[config.mk]
export PLATFORM = ihp-sg13g2
export DESIGN_NAME = jtag_tap_ctrl
export DESIGN_NICKNAME = d
export VERILOG_FILES = /design/src/rtl/jtag_pkg.sv /design/src/rtl/jtag_tap_fsm.sv /design/src/rtl/jtag_tap_ctrl.sv
export SDC_FILE = /design/constraint.sdc
export NUM_CORES = 1
export LEC_CHECK = 0
export BUFFER_PORTS_ARGS = -buffer_cell sg13g2_buf_1
export CORE_ASPECT_RATIO = 1.75
export CORE_UTILIZATION = 53
export CTS_CLUSTER_DIAMETER = 30
export CTS_CLUSTER_SIZE = 4
export DETAILED_ROUTE_END_ITERATION = 10
export MAX_ROUTING_LAYER = Metal4
export PLACE_DENSITY = 0.83
export SKIP_LAST_GASP = 1
export SLEW_MARGIN = 20
export SYNTH_ARGS = -nofsm -noshare
export SYNTH_HDL_FRONTEND = slang
export SYNTH_SLANG_ARGS = --single-unit
[constraint.sdc]
create_clock -name tck -period 1.2 [get_ports tck]
set_input_delay 0.12 -clock tck [delete_from_list [all_inputs] [get_ports tck]]
set_output_delay 0.12 -clock tck [all_outputs]
set_load 0.1 [all_outputs]
[src/rtl/jtag_pkg.sv]
// Shared JTAG definitions: default TAP parameters and the 16-state TAP encoding.
package jtag_pkg;

  localparam int unsigned IR_WIDTH_DEF   = 4;
  localparam int unsigned IDCODE_WIDTH   = 32;
  localparam logic [3:0]  IDCODE_IR_DEF  = 4'h1;
  localparam logic [3:0]  BYPASS_IR_DEF  = 4'hF;
  localparam logic [31:0] IDCODE_VAL_DEF = 32'h1BEEF001;

  typedef enum logic [3:0] {
    TEST_LOGIC_RESET = 4'h0,
    RUN_TEST_IDLE    = 4'h1,
    SELECT_DR_SCAN   = 4'h2,
    CAPTURE_DR       = 4'h3,
    SHIFT_DR         = 4'h4,
    EXIT1_DR         = 4'h5,
    PAUSE_DR         = 4'h6,
    EXIT2_DR         = 4'h7,
    UPDATE_DR        = 4'h8,
    SELECT_IR_SCAN   = 4'h9,
    CAPTURE_IR       = 4'hA,
    SHIFT_IR         = 4'hB,
    EXIT1_IR         = 4'hC,
    PAUSE_IR         = 4'hD,
    EXIT2_IR         = 4'hE,
    UPDATE_IR        = 4'hF
  } tap_ctrl_fsm_t;

endpackage

[src/rtl/jtag_tap_fsm.sv]
// IEEE 1149.1 TAP state machine: state register and TMS-driven next-state logic.
module jtag_tap_fsm
  import jtag_pkg::*;
(
  input  logic          tck,
  input  logic          trst,
  input  logic          tms,
  output tap_ctrl_fsm_t state_o
);

  tap_ctrl_fsm_t state_q, state_d;

  always_ff @(posedge tck or posedge trst) begin
    if (trst) state_q <= TEST_LOGIC_RESET;
    else      state_q <= state_d;
  end

  always_comb begin
    state_d = state_q;
    case (state_q)
      TEST_LOGIC_RESET: state_d = tms ? TEST_LOGIC_RESET : RUN_TEST_IDLE;
      RUN_TEST_IDLE:    state_d = tms ? SELECT_DR_SCAN   : RUN_TEST_IDLE;
      SELECT_DR_SCAN:   state_d = tms ? SELECT_IR_SCAN   : CAPTURE_DR;
      CAPTURE_DR:       state_d = tms ? EXIT1_DR         : SHIFT_DR;
      SHIFT_DR:         state_d = tms ? EXIT1_DR         : SHIFT_DR;
      EXIT1_DR:         state_d = tms ? UPDATE_DR        : PAUSE_DR;
      PAUSE_DR:         state_d = tms ? EXIT2_DR         : PAUSE_DR;
      EXIT2_DR:         state_d = tms ? UPDATE_DR        : SHIFT_DR;
      UPDATE_DR:        state_d = tms ? SELECT_DR_SCAN   : RUN_TEST_IDLE;
      SELECT_IR_SCAN:   state_d = tms ? TEST_LOGIC_RESET : CAPTURE_IR;
      CAPTURE_IR:       state_d = tms ? EXIT1_IR         : SHIFT_IR;
      SHIFT_IR:         state_d = tms ? EXIT1_IR         : SHIFT_IR;
      EXIT1_IR:         state_d = tms ? UPDATE_IR        : PAUSE_IR;
      PAUSE_IR:         state_d = tms ? EXIT2_IR         : PAUSE_IR;
      EXIT2_IR:         state_d = tms ? UPDATE_IR        : SHIFT_IR;
      UPDATE_IR:        state_d = tms ? SELECT_DR_SCAN   : RUN_TEST_IDLE;
    endcase
  end

  always_comb begin
    state_o = state_q;
  end

endmodule

[src/rtl/jtag_tap_ctrl.sv]
// TAP controller: IR, BYPASS and IDCODE registers, user-DR strobes and the
// falling-edge TDO mux.
module jtag_tap_ctrl
  import jtag_pkg::*;
#(
  parameter int unsigned         IR_WIDTH   = IR_WIDTH_DEF,
  parameter logic [31:0]         IDCODE_VAL = IDCODE_VAL_DEF,
  parameter logic [IR_WIDTH-1:0] IDCODE_IR  = IR_WIDTH'(IDCODE_IR_DEF),
  parameter logic [IR_WIDTH-1:0] BYPASS_IR  = {IR_WIDTH{1'b1}}
) (
  input  logic                tck,
  input  logic                trst,
  input  logic                tms,
  input  logic                tdi,
  output logic                tdo,
  output logic                tdo_oe,
  output tap_ctrl_fsm_t       tap_state_o,
  output logic [IR_WIDTH-1:0] ir_o,
  output logic                dr_user_sel_o,
  output logic                dr_capture_o,
  output logic                dr_shift_o,
  output logic                dr_update_o,
  input  logic                user_tdo_i
);

  tap_ctrl_fsm_t state;

  logic [IR_WIDTH-1:0]     ir_q, ir_d, ir_sr_q, ir_sr_d;
  logic [IDCODE_WIDTH-1:0] idc_q, idc_d;
  logic                    byp_q, byp_d;
  logic                    tdo_q, tdo_d, oe_q, oe_d;
  logic                    sel_idcode, sel_bypass;

  jtag_tap_fsm u_fsm (
    .tck     (tck),
    .trst    (trst),
    .tms     (tms),
    .state_o (state)
  );

  assign sel_idcode = (ir_q == IDCODE_IR);
  assign sel_bypass = (ir_q == BYPASS_IR);

  // Capture/shift/update act on the rising edge that leaves the state.
  always_comb begin
    ir_d    = ir_q;
    ir_sr_d = ir_sr_q;
    idc_d   = idc_q;
    byp_d   = byp_q;
    case (state)
      TEST_LOGIC_RESET: ir_d    = IDCODE_IR;
      CAPTURE_IR:       ir_sr_d = IR_WIDTH'(2'b01);
      SHIFT_IR:         ir_sr_d = {tdi, ir_sr_q[IR_WIDTH-1:1]};
      UPDATE_IR:        ir_d    = ir_sr_q;
      CAPTURE_DR: begin
        if (sel_idcode) idc_d = IDCODE_VAL;
        if (sel_bypass) byp_d = 1'b0;
      end
      SHIFT_DR: begin
        if (sel_idcode) idc_d = {tdi, idc_q[IDCODE_WIDTH-1:1]};
        if (sel_bypass) byp_d = tdi;
      end
      default: ;
    endcase
  end

  always_ff @(posedge tck or posedge trst) begin
    if (trst) begin
      ir_q    <= IDCODE_IR;
      ir_sr_q <= '0;
      idc_q   <= IDCODE_VAL;
      byp_q   <= 1'b0;
    end else begin
      ir_q    <= ir_d;
      ir_sr_q <= ir_sr_d;
      idc_q   <= idc_d;
      byp_q   <= byp_d;
    end
  end

  // TDO holds its last value outside the shift states.
  always_comb begin
    tdo_d = tdo_q;
    oe_d  = 1'b0;
    case (state)
      SHIFT_IR: begin
        tdo_d = ir_sr_q[0];
        oe_d  = 1'b1;
      end
      SHIFT_DR: begin
        oe_d = 1'b1;
        if (sel_idcode)      tdo_d = idc_q[0];
        else if (sel_bypass) tdo_d = byp_q;
        else                 tdo_d = user_tdo_i;
      end
      default: ;
    endcase
  end

  always_ff @(negedge tck or posedge trst) begin
    if (trst) begin
      tdo_q <= 1'b0;
      oe_q  <= 1'b0;
    end else begin
      tdo_q <= tdo_d;
      oe_q  <= oe_d;
    end
  end

  assign tdo           = tdo_q;
  assign tdo_oe        = oe_q;
  assign tap_state_o   = state;
  assign ir_o          = ir_q;
  assign dr_user_sel_o = !sel_idcode && !sel_bypass;
  assign dr_capture_o  = (state == CAPTURE_DR) && dr_user_sel_o;
  assign dr_shift_o    = (state == SHIFT_DR)   && dr_user_sel_o;
  assign dr_update_o   = (state == UPDATE_DR)  && dr_user_sel_o;

endmodule
==> results of run 1 <==
## routing by layer
metal | share of wire | vias to the layer above | global-route usage
Metal1 | - | 1042 | -
Metal2 | 0.61 | 884 | 0.212
Metal3 | 0.33 | 74 | 0.0875
Metal4 | 0.061 | 0 | 0.00125
Metal5 | 0 | - | -
## synthesized netlist by cell type (2+ instances only)
| cell type | instances | area (sq um) |
|---|---|---|
| sg13g2_or3_1 | 4 | 50.8 |
| sg13g2_nand2_1 | 34 | 247 |
| sg13g2_nand2b_1 | 4 | 36.3 |
| sg13g2_inv_1 | 34 | 185 |
| sg13g2_dfrbpq_1 | 47 | 2300 |
| sg13g2_buf_2 | 3 | 27.2 |
| sg13g2_nor3_1 | 9 | 81.6 |
| sg13g2_buf_8 | 4 | 94.3 |
| sg13g2_buf_4 | 2 | 29.0 |
| sg13g2_o21ai_1 | 36 | 327 |
| sg13g2_nor2b_1 | 4 | 36.3 |
| sg13g2_nor4_1 | 3 | 32.7 |
| sg13g2_nor2_1 | 18 | 131 |
| sg13g2_buf_1 | 7 | 50.8 |
| sg13g2_nor3_2 | 2 | 32.7 |
| sg13g2_a21o_1 | 12 | 152 |
| sg13g2_nand3_1 | 6 | 54.4 |
| sg13g2_and3_1 | 2 | 25.4 |
| sg13g2_a221oi_1 | 5 | 72.6 |
| sg13g2_or4_1 | 2 | 29.0 |
| sg13g2_a21oi_1 | 8 | 72.6 |
| sg13g2_mux2_1 | 3 | 54.4 |
## logic make-up after synthesis
family,count (synthesis),synth area share
xor gates and xnor gates,1,0.00347
buffers and inverters,50,0.0924
DFF,47,0.551
AOI/OAI and AO/OA,61,0.149
muxes,3,0.0130
and+or+nand+nor,92,0.191
## sequential cells by signal, summed over array words and instances, names as in the netlist
name           count
idc_q             32
ir_o               4
tdo_oe             1
byp_q              1
tdo                1
ir_sr_q            4
u_fsm.state_o      4
## repair_timing
item | 4_1_cts | 5_1_grt
cloned | 0 | 0
setup buffers | 10 | 10
pin swaps | 5 | 12
resized for setup | 16 | 34
hold buffers | 0 | 0
endpoints found under the setup margin | 27 | 43
## power by group
part	switching, mW	internal, mW
registers	0.263	2.99
clock network	0.357	0.330
logic	1.84	1.32
## final timing paths
path                                  startpoint                endpoint  slack (ps)  cells after the start
setup / recovery             ir_o[1]$_DFFE_PP0P_         tdo$_DFFE_NP0P_        -160                      4
min in group asynchronous                   trst   idc_q[22]$_DFFE_PP1P_         120                      2
setup reg to reg             ir_o[1]$_DFFE_PP0P_         tdo$_DFFE_NP0P_        -160                      4
hold reg to reg            idc_q[14]$_DFFE_PP1P_   idc_q[13]$_DFFE_PP1P_         290                      2
hold / removal                               tdi  ir_sr_q[3]$_DFFE_PP0P_          80                      3
max in group asynchronous                   trst         tdo$_DFFE_NP0P_         450                      2
## cell type report
type                    count  share of cell area
flip-flops and latches     47               0.446
multi-input cells         157               0.302
inverters                  33              0.0362
repair buffers             85               0.181
clock buffers              14              0.0321
clock inverters             3             0.00314
## critical path: stages (launching register included)
cell and delay (ps):
sg13g2_dfrbpq_2 220, sg13g2_nand3b_1 130, sg13g2_or3_1 150, sg13g2_nand3_1 50
sg13g2_a21o_1 100
## metrics by stage
step / std cells / setup TNS (ps)
CTS: 334 / -838
floorplan: 254 / -898
global placement: 308 / -220
global route: 339 / -2990
finish: 339 / -1370
detailed placement: 308 / -676
==> summary.txt, run 1 <==
Die
  • Number of core rows: 30
  • Count of inserted tapcells: 0
  • Die footprint: 15,600 sq um
  • Count of pins on the block boundary: 19
  • Chip height: 152 um
  • Core region area: 7570 sq um
  • Initial Utilization: 0.553
  • Die Wd: 102 um

Place
  • Routability cong.: 0.607
  • Post-Place Setup Slack: -233 ps
  • Post-Place Cell Area: 4660 sq um
  • # port buffers: 18
  • HPWL after DPL: 5370 um

Clocking
  • Number of CTS-inserted buffers: 9
  • Sink count of the clock tree: 47
  • Clock edge transition at the registers on the reported setup and hold paths: 50 ps
  • Worst-skew pair later-pin latency: 230 ps
  • Maximum number of buffers from clock root to sink: 2
  • TritonCTS clock tree: done
  • Number of H-tree levels: 3
  • Clock Tree Root: sg13g2_buf_4

Setup path
  • Sort of element at the end of the critical path: register
  • Data required time at the worst endpoint: 710 ps
  • Arrival time of data at the critical path endpoint: between 800 and 900 ps
  • Element type at the critical path start: register
  • Maximum fanout along the worst path: 4
  • WS Path Type: register to register

STA
  • Transition at the pin with the smallest max-transition slack: roughly 420 ps
  • Total of endpoints with negative setup slack in the final report: 22
  • Max-fanout violation count: 0
  • Worst clock skew on the final layout: 8.03 ps
  • Unrepaired setup endpoints after global routing: yes
  • Max-slew violations: 0
  • Worst hold slack after final layout: a little under 80 ps
  • PnR worst setup slack: -159 ps
  • Worst slew slack as a fraction of its limit: 0.832
  • Final count of hold timing violations: 0

Global route
  • Maximum number of pins on one net before global-route repair: 9
  • Number of global-route vias before repair: 2,016
  • Total Routing Usage GR: 0.0987
  • Global-route congestion overflow total: 0
  • First-pass GRT wire length: 12,300 um
  • Number of antenna violations at the first check in global routing: 0

Drt
  • WL Metal3: 2480 um
  • Number of detailed-route iterations in the first pass: 4
  • Total Metal4 wirelength after detailed routing: 459 um
  • Total number of vias: approximately 2,000
  • Initial drt markers: 172
  • Mean number of vias per cell: 5.90
  • Routed length per placed instance: 22.1 um
  • Remaining antenna violation count after routing: 0
  • DRC errors left: 0
  • Wire length after detailed routing: around 7500 um
  • Sum of routed wire segments on Metal2: 4550 um

Cells and area
  • Area added between synthesis and finish: 24.5%
  • Final nets: between 300 and 400
  • Inserted Diodes: 0
  • Count of fill cells added during filler insertion: 359
  • Final Instance Area: 5210 sq um
  • Commonest non-fill, non-tap cell in the layout: sg13g2_buf_1
  • Fraction of final layout cells sized beyond drive strength 1: 0.221
  • Area taken by multi-input logic gates: approximately 1600 sq um
  • Utilization of the core after routing: 0.688
  • Reg area: 2320 sq um
  • Leading cell types in the layout, fill and taps excluded: 56 x sg13g2_buf_1, 37 x sg13g2_dfrbpq_1, 36 x sg13g2_o21ai_1

Logic synthesis
  • Post-synthesis instance area: 4180 sq um
  • Mean post-synth cell area: 16.5 sq um
  • Sequential element share of the synthesized area: 0.551
  • Dominant register cell in the synthesized netlist: sg13g2_dfrbpq_1
  • Count of unique library cells instantiated by Yosys: 27
  • Cells after Synth: between 200 and 300
  • Seq cells post-synth: 47
  • Post-Syn Nets: approximately 260
  • Number of warnings reported in the yosys synthesis log: 1

Pwr
  • Pwr Density: 1360 nW/um^2
  • Standby leakage power: 184 nW
  • Worst-case vdd ir drop: around 23,000 uV
  • Total Power Consumption: between 7 and 8 mW

Min path
  • Hold crit path type: input pin to register

Run status
  • Violations in the final reports: negative setup slack
  • Run status: complete, but fails checks

Job
  • Max capacitance violation total: 0
Note: power is estimated with default switching activity, not from simulation.
==> run 2: changes to the inputs <==
PLACE_DENSITY = not set   (was 0.83)
PLACE_DENSITY_LB_ADDON = 0.15   (was not set)
==> run 2 against run 1 <==
Effect of this change:
- the run still ends with negative setup slack unresolved
- clock skew fell by 1.2 ps
- count of clock-buffer cells in the layout did not move
- total power rose by 2.4%
- largest cell class unchanged
==> summary.txt, run 2 (synthesis gave the netlist of run 1 again) <==
Run status
  • Run status: complete, but fails checks
  • Violations in the final reports: negative setup slack

STA
  • Transition at the pin with the smallest max-transition slack: 420 ps (-2.70 ps)
  • Max-slew violations: 0 (unchanged)
  • Worst slew slack as a fraction of its limit: 0.833 (+0.00108)
  • Max-fanout violation count: 0 (unchanged)
  • Final count of hold timing violations: 0 (unchanged)
  • Unrepaired setup endpoints after global routing: yes
  • Total of endpoints with negative setup slack in the final report: 40 (+82%)
  • PnR worst setup slack: -166 ps (-7.23 ps)
  • Worst hold slack after final layout: 94.8 ps (+17.7 ps)
  • Worst clock skew on the final layout: 6.87 ps (-1.16 ps)

Cells and area
  • Register with the highest flop count: idc_q
  • Fraction of final layout cells sized beyond drive strength 1: 0.228 (+0.00708)
  • Inserted Diodes: 0 (unchanged)
  • Max FFs per register: 32 (unchanged)
  • Area added between synthesis and finish: 28.2%
  • Count of fill cells added during filler insertion: 353 (-1.7%)
  • Commonest non-fill, non-tap cell in the layout: sg13g2_buf_1
  • Leading cell types in the layout, fill and taps excluded: 64 x sg13g2_buf_1, 37 x sg13g2_dfrbpq_1, 36 x sg13g2_o21ai_1
  • Final nets: 347 (+2.1%)

Setup path
  • Sort of element at the end of the critical path: register
  • Element type at the critical path start: register
  • Maximum fanout along the worst path: 4 (unchanged)
  • WS Path Type: register to register
  • Slowest cell on the critical path: sg13g2_dfrbpq_2
  • Stage delay of the slowest cell on the critical path: 210 ps (about the same)
  • Family of cells with the greatest summed delay on the critical path: simple AND/OR/NAND/NOR gates
  • Arrival time of data at the critical path endpoint: 880 ps (about the same)
  • Data required time at the worst endpoint: 710 ps (about the same)
  • Worst-path cell chain: nand3b_1, buf_1, nand2_1, nand3_1, a21o_1
  • Number of buffer and inverter instances along the worst setup path: 1 (+1)

Min path
  • Hold crit path type: input pin to register

Clocking
  • Number of CTS-inserted buffers: 9 (unchanged)
  • TritonCTS clock tree: done
  • Worst-skew pair later-pin latency: 230 ps (about the same)
  • Number of buffers inserted by hold repair at cts: 0 (unchanged)
  • Sink count of the clock tree: 47 (unchanged)
  • Maximum number of buffers from clock root to sink: 2 (unchanged)
  • Clock Tree Root: sg13g2_buf_4
  • Clock edge transition at the registers on the reported setup and hold paths: 40 ps (about the same)
  • Number of H-tree levels: 3 (unchanged)

Drt
  • Total Metal4 wirelength after detailed routing: 448 um (-2.4%)
  • WL Metal3: 2550 um (+3.0%)
  • Wire length after detailed routing: 7520 um (+0.44%)
  • Number of detailed-route iterations in the first pass: 4 (unchanged)
  • Mean number of vias per cell: 5.81 (-1.5%)
  • DRC errors left: 0 (unchanged)
  • Routed length per placed instance: 21.7 um (-1.6%)
  • Remaining antenna violation count after routing: 0 (unchanged)
  • Sum of routed wire segments on Metal2: 4520 um (-0.66%)
  • Total number of vias: 2,011 (+0.55%)
  • Initial drt markers: 117 (-32%)

Global route
  • Global-route congestion overflow total: 0 (unchanged)
  • Number of antenna violations at the first check in global routing: 0 (unchanged)
  • Maximum number of pins on one net before global-route repair: 9 (unchanged)
  • Number of global-route vias before repair: 1,968 (-2.4%)
  • First-pass GRT wire length: 12,000 um (-2.3%)
  • Total Routing Usage GR: 0.0968 (-0.00195)

Die
  • Count of pins on the block boundary: 19 (unchanged)
  • Count of inserted tapcells: 0 (unchanged)
  • Number of core rows: 30 (unchanged)
  • Die footprint: 15,600 sq um (unchanged)
  • Initial Utilization: 0.553 (unchanged)
  • Core region area: 7570 sq um (unchanged)
  • Die Wd: 102 um (unchanged)
  • Chip height: 152 um (unchanged)

Place
  • HPWL after DPL: 5230 um (-2.6%)
  • # port buffers: 18 (unchanged)
  • Routability cong.: 0.582 (-4.1%)

Pwr
  • Switching Fraction: 0.341 (-0.00576)
  • Share of power burned in registers: 0.445 (-0.013)
  • Relative contribution of combinational cells to total power: 0.460 (+0.014)
  • Standby leakage power: 176 nW (-4.6%)
  • Cell internal power dissipation: 4.79 mW (+3.3%)
  • Total Power Consumption: 7.27 mW (+2.4%)
  • Worst-case vdd ir drop: 19,400 uV (-17%)
  • Clock power frac: 0.095 (-0.002)
  • Net switching component of the power: 2.48 mW (+0.74%)
  • Pwr Density: 1360 nW/um^2 (-0.47%)

Job
  • Max capacitance violation total: 0 (unchanged)
## run 2: cell count changes in the layout (fill, tap and decap cells not counted), sizes merged
cell	delta
buf	+7
## run 2: timing repair
| action | CTS | global route |
|---|---|---|
| endpoints found under the hold margin | 0 | 0 |
| setup buffers | 21 | 8 |
| gates resized for setup | 24 | 34 |
| pin swaps | 8 | 23 |
| setup endpoints to repair | 40 | 45 |
## run 2: worst paths after layout
path | start | to | slack (ps) | depth (start not counted)
setup / recovery | ir_o[1]$_DFFE_PP0P_ | tdo$_DFFE_NP0P_ | -170 | 5
hold / removal | tdi | ir_sr_q[3]$_DFFE_PP0P_ | 90 | 3
setup reg to reg | ir_o[1]$_DFFE_PP0P_ | tdo$_DFFE_NP0P_ | -170 | 5
hold reg to reg | idc_q[18]$_DFFE_PP1P_ | idc_q[17]$_DFFE_PP1P_ | 280 | 2
max in group asynchronous | trst | tdo$_DFFE_NP0P_ | 440 | 2
min in group asynchronous | trst | idc_q[22]$_DFFE_PP1P_ | 140 | 2
## run 2: power by group through the flow
| stage | logic (mW) | clock network, mW | registers (mW) |
|---|---|---|---|
| 6_report | 3.35 | 0.689 | 3.24 |
| 4_1_cts | 2.87 | 0.703 | 3.22 |
| 2_1_floorplan | 1.65 | 0.00989 | 3.60 |
| 5_1_grt | 3.60 | 0.759 | 3.28 |
| 3_5_place_dp | 2.61 | 0.00989 | 3.23 |
| 3_3_place_gp | 2.58 | 0.00989 | 3.22 |
## run 2: cell type report
| cell class | instances | area (sq um) | area share |
|---|---|---|---|
| Clock inverter | 3 | 16.3 | 0.00305 |
| Clock buffer | 14 | 167 | 0.0312 |
| Timing Repair Buffer | 92 | 1070 | 0.200 |
| Inverter | 33 | 191 | 0.0356 |
| Multi-Input combinational cell | 157 | 1590 | 0.297 |
| Sequential cell | 47 | 2320 | 0.433 |
## run 2: worst min-delay path: stages
cell	delay, ps
sg13g2_buf_1	70
sg13g2_nand2_1	50
sg13g2_o21ai_1	50
## run 2: metal layers
metal | part of all wire | up-vias | global-route usage
Metal5 | 0 | - | -
Metal2 | 0.60 | 894 | 0.207
Metal4 | 0.060 | 0 | 0.00469
Metal1 | - | 1058 | -
Metal3 | 0.34 | 59 | 0.0834
## run 2: metrics by stage
step | setup TNS, ps | setup slack, ps | instances | instance area, sq um | util
floorplan | -898 | -397 | 254 | 4260 | -
global placement | -898 | -125 | 306 | 4640 | 0.613
detailed placement | -975 | -159 | 306 | 4640 | 0.613
CTS | -642 | -163 | 341 | 5070 | 0.671
global route | -4650 | -231 | 346 | 5360 | 0.708
finish | -2050 | -166 | 346 | 5360 | 0.708
